## config.mk

```make
export PLATFORM = asap7
export DESIGN_NAME = pc_seq
export DESIGN_NICKNAME = d
export VERILOG_FILES = /design/src/rtl/pc_seq.sv
export SDC_FILE = /design/constraint.sdc
export NUM_CORES = 1
export LEC_CHECK = 0
export ABC_AREA = 1
export ABC_CLOCK_PERIOD_IN_PS = 455
export BUFFER_PORTS_ARGS = -buffer_cell BUFx4_ASAP7_75t_R
export CORE_ASPECT_RATIO = 1.2
export CORE_MARGIN = 2
export CORE_UTILIZATION = 45
export CORNER = BC
export CTS_CLUSTER_SIZE = 8
export DETAILED_ROUTE_END_ITERATION = 12
export HOLD_SLACK_MARGIN = 3.0
export PLACE_DENSITY = 0.77
export SLEW_MARGIN = 20
export SYNTH_ARGS = -nofsm -noshare
export SYNTH_HDL_FRONTEND = slang
export SYNTH_SLANG_ARGS = --single-unit
```

## constraint.sdc

```tcl
# times in ps, capacitances in fF
create_clock -name clk -period 455 [get_ports clk]
set_input_delay 45.5 -clock clk [delete_from_list [all_inputs] [get_ports clk]]
set_output_delay 45.5 -clock clk [all_outputs]
set_load 1 [all_outputs]
```

## src/rtl/pc_seq.sv

```systemverilog
// Program-counter sequencer: boot/run/halt fetch qualification, optional branch
// delay slot with a pending-target register, and COP0 redirect with EPC/BD capture.
//
// state | meaning
// BOOT  | first cycle out of reset; PC holds, no fetch
// RUN   | fetching; PC advances whenever the pipeline is not stalled
// HALT  | no fetch, PC frozen; left only by a COP0 redirect
module pc_seq #(
  parameter int unsigned       ADDR_W     = 32,
  parameter logic [ADDR_W-1:0] RESET_ADDR = '0,
  parameter bit                DELAY_SLOT = 1'b0
) (
  input  logic              clk,
  input  logic              rest,
  input  logic              stall,
  input  logic              halt_req,
  input  logic              zero,
  input  logic              great,
  input  logic [15:0]       im1,
  input  logic [25:0]       im2,
  input  logic [3:0]        pc_op,
  input  logic [ADDR_W-1:0] j_reg,
  input  logic [ADDR_W-1:0] cop_addr,
  output logic [ADDR_W-1:0] addr,
  output logic              fetch_valid,
  output logic [ADDR_W-1:0] rt_addr,
  output logic [ADDR_W-1:0] epc,
  output logic              bd
);

  localparam logic [3:0] PC_OP_NOP   = 4'd0;
  localparam logic [3:0] PC_OP_BZ    = 4'd1;
  localparam logic [3:0] PC_OP_BNZ   = 4'd2;
  localparam logic [3:0] PC_OP_BG    = 4'd3;
  localparam logic [3:0] PC_OP_BNG   = 4'd4;
  localparam logic [3:0] PC_OP_BGZ   = 4'd5;
  localparam logic [3:0] PC_OP_BNGNZ = 4'd6;
  localparam logic [3:0] PC_OP_J     = 4'd7;
  localparam logic [3:0] PC_OP_JR    = 4'd8;
  localparam logic [3:0] PC_OP_COP0  = 4'd9;

  typedef enum logic [1:0] {
    ST_BOOT = 2'd0,
    ST_RUN  = 2'd1,
    ST_HALT = 2'd2
  } state_e;

  state_e              state_q, state_d;
  logic [ADDR_W-1:0]   pc_q, pc_d;
  logic [ADDR_W-1:0]   pend_tgt_q, pend_tgt_d;
  logic                pend_valid_q, pend_valid_d;
  logic                in_slot_q, in_slot_d;
  logic [ADDR_W-1:0]   epc_q, epc_d;
  logic                bd_q, bd_d;

  logic [ADDR_W-1:0]   pc_plus4;
  logic [ADDR_W-1:0]   br_addr;
  logic [ADDR_W-1:0]   jmp_addr;
  logic [ADDR_W-1:0]   target;
  logic                taken;

  assign pc_plus4 = pc_q + ADDR_W'(4);
  assign br_addr  = pc_plus4 + {{(ADDR_W-18){im1[15]}}, im1, 2'b00};
  assign jmp_addr = {pc_q[ADDR_W-1:28], im2, 2'b00};

  always_comb begin
    taken  = 1'b0;
    target = br_addr;
    case (pc_op)
      PC_OP_BZ:    taken = zero;
      PC_OP_BNZ:   taken = !zero;
      PC_OP_BG:    taken = great;
      PC_OP_BNG:   taken = !great;
      PC_OP_BGZ:   taken = zero | great;
      PC_OP_BNGNZ: taken = !zero && !great;
      PC_OP_J: begin
        taken  = 1'b1;
        target = jmp_addr;
      end
      PC_OP_JR: begin
        taken  = 1'b1;
        target = j_reg;
      end
      default: taken = 1'b0;
    endcase
  end

  always_comb begin
    state_d      = state_q;
    pc_d         = pc_q;
    pend_tgt_d   = pend_tgt_q;
    pend_valid_d = pend_valid_q;
    in_slot_d    = in_slot_q;
    epc_d        = epc_q;
    bd_d         = bd_q;
    if (pc_op == PC_OP_COP0) begin
      // Restart point of a slot instruction is its branch, one word back.
      epc_d        = in_slot_q ? (pc_q - ADDR_W'(4)) : pc_q;
      bd_d         = in_slot_q;
      pc_d         = cop_addr;
      pend_valid_d = 1'b0;
      in_slot_d    = 1'b0;
      state_d      = ST_RUN;
    end else begin
      case (state_q)
        ST_BOOT: state_d = ST_RUN;
        ST_RUN: begin
          if (!stall) begin
            if (halt_req) begin
              state_d = ST_HALT;
            end else if (DELAY_SLOT) begin
              if (pend_valid_q) begin
                pc_d         = pend_tgt_q;
                pend_valid_d = 1'b0;
                in_slot_d    = 1'b0;
              end else if (taken) begin
                pc_d         = pc_plus4;
                pend_tgt_d   = target;
                pend_valid_d = 1'b1;
                in_slot_d    = 1'b1;
              end else begin
                pc_d = pc_plus4;
              end
            end else begin
              pc_d = taken ? target : pc_plus4;
            end
          end
        end
        ST_HALT: state_d = ST_HALT;
        default: state_d = ST_BOOT;
      endcase
    end
  end

  always_ff @(posedge clk or posedge rest) begin
    if (rest) begin
      state_q      <= ST_BOOT;
      pc_q         <= RESET_ADDR;
      pend_tgt_q   <= '0;
      pend_valid_q <= 1'b0;
      in_slot_q    <= 1'b0;
      epc_q        <= '0;
      bd_q         <= 1'b0;
    end else begin
      state_q      <= state_d;
      pc_q         <= pc_d;
      pend_tgt_q   <= pend_tgt_d;
      pend_valid_q <= pend_valid_d;
      in_slot_q    <= in_slot_d;
      epc_q        <= epc_d;
      bd_q         <= bd_d;
    end
  end

  assign addr        = pc_q;
  assign fetch_valid = (state_q == ST_RUN);
  assign rt_addr     = pc_q + (DELAY_SLOT ? ADDR_W'(8) : ADDR_W'(4));
  assign epc         = epc_q;
  assign bd          = bd_q;

endmodule

```

# Yosys cells after proc, flatten, opt, wreduce, memory -nomap -nowiden
# Index checks and enable logic that the tools add are counted.
# op_classes
n_addsub,2
eq_ne,16
muxes,11
n_bitwise,1
n_reduce_logical,9
# ops
op,n
$mux 32,5
$pmux 32 s2,1
$add 32x3->32 const B,1
$add 32x32->32,1
$eq 4x3->1 const B,4
$eq 4x2->1 const B,2
$eq 4x4->1 const B,2
$pmux 1 s7,1
$mux 2,3
$ne 3x2->1 const B,2
$pmux 2 s3,1
$eq 4x1->1 const B,1
$ne 2x1->1 const B,2
$reduce_and 4->1,1
$ne 3x3->1 const B,1
$reduce_and 3->1,1
$eq 2x1->1 const B,1
$eq 2x2->1 const B,1
$logic_not 1->1,2
$logic_not 2->1,1
$reduce_and 2->1,1
$reduce_bool 2->1,1
$reduce_or 2->1,1
$logic_and 1x1->1,1
$or 1x1->1,1
# totals
reg_bits,66
inputBits,116
output_inout_bits,98

# Depth between registers and ports, before layout
# Gate-level depths: netlist (run 1).
# depth
ltp_word,8
mapped_depth,20

# Least setup slack after synthesis (run 1)
# OpenSTA, ideal clock, no wires.
# synth_path
kind,flip-flop to flip-flop
startpoint,"register pc_q[2], in the netlist addr[2]"
endpoint,"register pc_q[21], in the netlist addr[21]"
setup_ps,15.1
arrival_time_ps,337.0
required_time_ps,439.9
setup_slack_ps,102.9
stages_incl_launch_ff,17
n_path_buf,0
period_less_slack_ps,352.1
cell_sequence,DFFASRHQNx1 NOR2x2 NAND2x2 NOR2x2 NAND2x2 NOR2x1 NOR2x1 OAI21x1 NAND2x1 NOR2x1 NAND2x1 OAI21x1 AO21x1 XOR2x2 AO21x1 AOI21x1 OAI21x1
# synth_between
elab_chain_len,8
# synth_rtl
item,line_no,text
start: declaration,49,"logic [ADDR_W-1:0] pc_q, pc_d;"
start signal: assignment,146,pc_q <= pc_d;
$add 32x3->32 (*),62,assign pc_plus4 = pc_q + ADDR_W'(4);
$add 32x32->32,63,"assign br_addr = pc_plus4 + {{(ADDR_W-18){im1[15]}}, im1, 2'b00};"
$pmux 32 s2,69,case (pc_op)
$mux 32 (*),125,pc_d = taken ? target : pc_plus4;
$mux 32 (*),109,if (halt_req) begin
$mux 32 (*),108,if (!stall) begin
$mux 32 (*),105,case (state_q)
$mux 32 (*),96,if (pc_op == PC_OP_COP0) begin
# Mark *: on every way between the ends. The rest lies on a longest branch, timed or not. The select of a mux whose other input is x is not followed.
# A chain may end at the register's enable or synchronous reset.

# Worst setup path in the final report (run 1)
# layout_path
startpoint,"register pc_q[2], in the netlist addr[2]"
endpoint,"register pc_q[30], in the netlist addr[30]"
# Same word-level chain as after synthesis.

==> results.py, run 1 <==
metrics = {
    "drt": {
        "drtPass1Iterations": 4,
        "wl_um": 3710,
        "drc": 0,
        "vias_per_cell": 7.23,
        "drt-initial-drc-count": 278,
        "via_count": 10300,
        "final_antenna_net_count": 0,
        "wire_per_inst_um": 2.60,
    },
    "setup_path": {
        "worstSetupStartpointType": "flop",
        "r2r-start": "addr[2]$_DFFE_PP0P_",
        "worstReg2RegEnd": "addr[30]$_DFFE_PP0P_",
        "end_kind": "flop",
        "worst-path-max-fanout": 8,
        "arrival_ps": 429,
        "r2r_setup_slack_ps": 61,
        "reg2reg_depth": 18,
        "worst_ep_required_time_ps": 489,
        "crit_type": "flop to flop",
    },
    "floorplan": {
        "dieArea_um2": 408,
        "ios": 214,
        "fp.dieH_um": 21.7,
        "rows": 65,
        "die_w_um": 18.8,
        "start_util_pct": 45.7,
        "core_area_um2": 258,
    },
    "worst_hold_path": {
        "hp-start": "cop_addr[24]",
        "hold_path_end": "addr[24]$_DFFE_PP0P_",
        "worstHoldPathType": "primary input to flop",
        "holdPathStages": 3,
    },
    "clock_network": {
        "postCtsSetupBuffers": 0,
        "worstSkewPairLatency_ps": 47,
        "htreeDepth": 3,
        "cts-resized-gates": 0,
        "cts_hold_buf": 0,
        "cts.sink_count": 66,
        "cts_tree": "built",
        "cts.path.max_buffers": 2,
        "cts_root_buf": "BUFx4",
        "cts.clk_slew.worst_paths_ps": 18,
        "numCtsBuffers": 9,
    },
    "sta": {
        "tightestPinTransition_ps": 243,
        "min_period_over_period_pct": 86.7,
        "hold_violations": 0,
        "rsz0062_at_grt": "no",
        "fin_skew_ps": 2.55,
        "final.min_clock_period_ps": 394,
        "slew_headroom_pct": 24.0,
        "drv_slew": 0,
        "finalSetupViolations": 0,
        "max_clock_freq_mhz": 2540,
        "timing.hold.ws_ps": 15.5,
        "fin_setup_tns_ps": 0,
    },
    "power": {
        "leakage_nw": 80.4,
        "power_density_nw_per_um2": 16500,
        "vdd_drop_max_v": 0.00435,
    },
    "place": {
        "routabilityCongestion": 0.629,
        "hpwl_um": 3110,
        "io_buffers": 212,
        "dpl_cell_area_um2": 143,
    },
    "yosys": {
        "async_flop_share_pct": 100,
        "synth_warnings": 1,
        "synth_seq_cells": 66,
        "synthFlopType": "DFFASRHQNx1",
        "synth_area_um2": 118,
        "synthCells": 1037,
        "yosysUniqueCellTypes": 44,
        "seq_area_frac_synth_pct": 21.2,
        "syn_area_per_cell_um2": 0.114,
    },
    "finish": {
        "final_area_um2": 145,
        "fin_util_pct": 56.2,
        "antennaDiodeCount": 0,
        "drive_above_1_share_pct": 29.4,
        "layout.nets": 1406,
        "syn2layout_area_growth_pct": 23.0,
    },
    "run": {
        "cap_violations": 0,
    },
    "global_routing": {
        "grt_pass1_wl_um": 5480,
        "grt_overflow_total": 0,
        "grt_usage_pct": 10.8,
        "grt_start_max_net_pins": 67,
        "grt_pass1_vias": 9556,
    },
    "run_status": {
        "status": "complete, no violations",
    },
}
==> state kept, by name (all words and copies together) (netlist names) <==
name	flops
state_q	2
epc	32
addr	32
==> cell type report <==
cell class                      count  area, um2
Multi-Input combinational cell    750       81.2
Timing Repair Buffer              222       22.5
Clock inverter                      3      0.248
Tie cell                           67       2.93
Inverter                          173       7.67
Sequential cell                    66       25.0
Clock buffer                       13       1.53
Tap cell                          130       3.79
Fill cell                        1529        113
==> stage by stage <==
| step | power [W] | std cells | worst slack (ps) |
|---|---|---|---|
| after CTS | 0.00239 | 1424 | 66.9 |
| after detailed placement | 0.00221 | 1408 | 69.2 |
| final | 0.00239 | 1424 | 60.6 |
| after global routing | 0.00247 | 1424 | 44.4 |
| after floorplan | 0.00173 | 1102 | 103 |
| after global placement | 0.00221 | 1408 | 73.9 |
==> synthesized netlist by cell type (13+ instances only) <==
master | count | area, um2
AND2x2 | 26 | 2.27
BUFx2 | 37 | 2.70
OA21x2 | 16 | 1.63
DFFASRHQNx1 | 66 | 25.0
NOR2x2 | 14 | 2.04
AOI22x1 | 13 | 1.90
INVx1 | 167 | 7.30
AO32x1 | 17 | 1.98
AND3x1 | 45 | 3.94
XOR2x2 | 42 | 6.74
NAND3x1 | 19 | 3.05
OAI21x1 | 100 | 11.7
AO21x1 | 94 | 8.22
NAND2x1 | 124 | 10.8
NOR2x1 | 107 | 9.36
AOI21x1 | 59 | 6.88
==> kinds of logic after synthesis <==
| group | after synthesis | share of synthesized area (%) |
|---|---|---|
| compound gates | 334 | 31.8 |
| simple gates | 365 | 30.2 |
| flops | 66 | 21.2 |
| other cells | 2 | 0.0743 |
| fa+ha+maj | 5 | 0.619 |
| buf+inv | 219 | 9.76 |
| xor+xnor | 46 | 6.30 |
==> power breakdown <==
part	switching [W]	leakage (nW)	internal, W
Clock	0.0000873	1.41	0.0000860
Combinational	0.000965	71.6	0.000812
Sequential	0.0000959	7.38	0.000338
==> critical path, cell delays in order (launching register included) <==
cell and delay [ps]:
DFFASRHQNx1 64, NOR2x2 24, NAND2x2 27, NOR3x1 34, NAND2x1 23, OAI21x1 13
NAND2x1 25, NOR2x1 18, NOR2x1 16, NOR2x1 21, NAND2x1 17, NOR2x1 13
NAND2x1 14, NAND2x1 12, OAI21x1 11, NAND2x1 8, OAI21x1 13, AOI21x1 9
OAI21x1 11
==> worst max path at each step <==
stage | start | end | slack [ps]
global placement | addr[2]$_DFFE_PP0P_ | addr[21]$_DFFE_PP0P_ | 74
detailed placement | addr[2]$_DFFE_PP0P_ | addr[30]$_DFFE_PP0P_ | 69
floorplan | addr[2]$_DFFE_PP0P_ | addr[21]$_DFFE_PP0P_ | 103
global route | addr[2]$_DFFE_PP0P_ | addr[30]$_DFFE_PP0P_ | 44
CTS | addr[2]$_DFFE_PP0P_ | addr[30]$_DFFE_PP0P_ | 67
finish | addr[2]$_DFFE_PP0P_ | addr[30]$_DFFE_PP0P_ | 61
==> layout by cell type, fill, tap and decap left out, types with 8 or more instances in the layout <==
master,n
AOI22x1,13
NOR2x2,14
BUFx4,221
NAND3x1,19
AOI21x1,59
NAND2x2,9
AO221x1,8
AND2x2,26
OA211x2,10
BUFx3,10
AO21x1,94
NAND2x1,124
TIEHIx1,66
NOR2x1,107
INVx1,166
XOR2x2,42
NOR3x1,10
OA21x2,16
DFFASRHQNx1,66
OAI21x1,100
AO32x1,17
AND3x1,45
==> per-layer routing <==
layer / up-vias / GRT usage (%) / wire (um)
M3: 785 / 23.1 / 1880
M2: 5550 / 20.6 / 1120
M5: 2 / 2.62 / 147
M4: 121 / 5.77 / 561
M6: 0 / 0 / 0
M1: 3838 / - / -
M7: - / 0 / 0
No activity file was read; power rests on OpenSTA's default activity.
==> inputs of run 2 (changes only) <==
BUFFER_PORTS_ARGS = not set   (was -buffer_cell BUFx4_ASAP7_75t_R)
CORE_UTILIZATION = 30   (was 45)
DONT_BUFFER_PORTS = 1   (was not set)
PLACE_DENSITY = 0.53   (was 0.77)
==> run 2 against run 1 <==
  * Clock skew rose by 0.50 ps
  * Sequential power barely moved
  * Largest power group unchanged
  * Combinational power fell by 17%
  * Worst hold slack got worse by 11 ps
==> results.py, run 2 (synthesis gave the netlist of run 1 again) <==
metrics = {
    "run_status": {
        "status": "complete, no violations",
    },
    "global_routing": {
        "grt_usage_pct": 8.10,
        "grt_pass1_vias": 8415,
        "grt_overflow_total": 0,
        "grt_start_max_net_pins": 58,
        "grt_pass1_wl_um": 5510,
    },
    "clock_network": {
        "worstSkewPairLatency_ps": 42,
        "cts-resized-gates": 0,
        "cts_tree": "built",
        "numCtsBuffers": 9,
        "cts.clk_slew.worst_paths_ps": 12,
        "postCtsSetupBuffers": 0,
        "cts.path.max_buffers": 2,
        "cts_root_buf": "BUFx8",
        "cts_hold_buf": 1,
        "cts.sink_count": 66,
        "htreeDepth": 3,
    },
    "setup_path": {
        "crit_type": "flop to flop",
        "r2r_setup_slack_ps": 54,
        "worst-path-max-fanout": 8,
        "end_kind": "flop",
        "arrival_ps": 428,
        "slowest_stage": "DFFASRHQNx1",
        "worst_ep_required_time_ps": 482,
        "worstSetupStartpointType": "flop",
        "r2r-start": "addr[2]$_DFFE_PP0P_",
        "critPathTopFamily": "simple AND/OR/NAND/NOR gates",
        "crit_buf_inv": 0,
        "cpPeakStageDelay_ps": 65,
        "critPathLaunch": "addr[2]$_DFFE_PP0P_",
        "crit_chain": "NOR2x2, NAND2x2, NOR2x2, NAND2x2, NOR2x1, NOR2x1, OAI21x1, NAND2x1, NOR2x1, NAND2x1, OAI21x1, AO21x1, XOR2x2, AO21x1, AOI21x1, OAI21x1",
    },
    "finish": {
        "syn2layout_area_growth_pct": 6.33,
        "antennaDiodeCount": 0,
        "final_cells": 1243,
        "n_fill_cell": 1959,
        "drive_above_1_share_pct": 15.8,
        "mostFrequentLayoutCell": "INVx1",
        "layout.nets": 1197,
        "layout_common_cells": "166 x INVx1, 124 x NAND2x1, 107 x NOR2x1",
    },
    "worst_hold_path": {
        "hp-start": "cop_addr[13]",
        "worstHoldPathType": "primary input to flop",
    },
    "sta": {
        "finalSetupViolations": 0,
        "min_period_over_period_pct": 88.1,
        "final.min_clock_period_ps": 401,
        "drv_slew": 0,
        "rsz0062_at_grt": "no",
        "max_clock_freq_mhz": 2490,
        "slew_headroom_pct": 42.1,
        "hold_violations": 0,
        "fin_skew_ps": 3.04,
        "fin_setup_tns_ps": 0,
        "tightestPinTransition_ps": 185,
    },
    "place": {
        "routabilityCongestion": 0.609,
        "hpwl_um": 3340,
        "placed_cells": 1225,
        "io_buffers": 0,
    },
    "drt": {
        "wire_per_inst_um": 3.17,
        "drt-initial-drc-count": 212,
        "wl_um": 3940,
        "drc": 0,
        "final_antenna_net_count": 0,
        "vias_per_cell": 7.50,
        "via_count": 9320,
        "drtPass1Iterations": 4,
    },
    "floorplan": {
        "core_area_um2": 384,
        "ios": 214,
        "rows": 79,
        "die_w_um": 22.1,
        "dieArea_um2": 568,
        "start_util_pct": 30.7,
        "fp.dieH_um": 25.7,
    },
    "run": {
        "cap_violations": 0,
    },
    "power": {
        "total_power_w": 0.00215,
        "vdd_drop_max_v": 0.00280,
        "leakage_nw": 65.7,
        "power_density_nw_per_um2": 17200,
    },
}
[run 2: cell count changes in the layout (fill, tap and decap cells not counted)]
cell / before / now
BUFx4: 221 / 0
BUFx8: 0 / 12
BUFx2: 2 / 4
INVx4: 2 / 0
BUFx3: 10 / 11
INVx3: 1 / 0
[run 2: worst paths after layout]
kind | endpoint | cells past startpoint
hold / removal | addr[13]$_DFFE_PP0P_ | 2
hold reg to reg | addr[12]$_DFFE_PP0P_ | 1
max in group asynchronous | epc[5]$_DFFE_PP0P_ | 2
min in group asynchronous | epc[26]$_DFFE_PP0P_ | 1
setup reg to reg | addr[21]$_DFFE_PP0P_ | 16
setup / recovery | addr[21]$_DFFE_PP0P_ | 16
[run 2: worst reg2reg max path, stage delays in order (launching register included)]
cell         delay, ps
DFFASRHQNx1         65
NOR2x2              26
NAND2x2             28
NOR2x2              26
NAND2x2             26
NOR2x1              19
NOR2x1              16
OAI21x1             11
NAND2x1             25
NOR2x1              22
NAND2x1             25
OAI21x1             13
AO21x1              19
XOR2x2              23
AO21x1              16
AOI21x1             11
OAI21x1             14
[run 2: cell type report]
type / count / area, um2 / share of cell area [%]
Clock buffer: 16 / 2.71 / 2.17
Tap cell: 158 / 4.61 / 3.68
Multi-Input combinational cell: 750 / 81.2 / 64.8
Tie cell: 67 / 2.93 / 2.34
Sequential cell: 66 / 25.0 / 20.0
Timing Repair Buffer: 13 / 1.11 / 0.885
Inverter: 173 / 7.67 / 6.12
[run 2: per-layer routing]
| metal | routed length [um] | GRT usage (%) | vias to the layer above |
|---|---|---|---|
| M3 | 1820 | 15.8 | 583 |
| M1 | - | - | 3417 |
| M5 | 276 | 3.43 | 8 |
| M7 | 0 | 0 | - |
| M6 | 4 | 0 | 2 |
| M4 | 611 | 6.10 | 142 |
| M2 | 1220 | 14.6 | 5168 |
[run 2: report_power, final]
group | switching, W | internal [W] | leakage, nW | total (W)
Sequential | 0.0000937 | 0.000339 | 7.38 | 0.000433
Clock | 0.0000864 | 0.000153 | 2.37 | 0.000240
Combinational | 0.000912 | 0.000566 | 55.9 | 0.00148
[run 2: per-stage QoR]
| stage | hold WS [ps] | area [um2] | setup WS [ps] | util (%) |
|---|---|---|---|---|
| final | 4.70 | 125 | 54.0 | 32.6 |
| after detailed placement | 46.9 | 122 | 59.1 | 31.9 |
| after floorplan | 44.4 | 121 | 103 | - |
| after CTS | 3.28 | 125 | 55.8 | 32.6 |
| after global placement | 46.8 | 122 | 61.5 | 31.9 |
| after global routing | 3.05 | 125 | 41.2 | 32.6 |
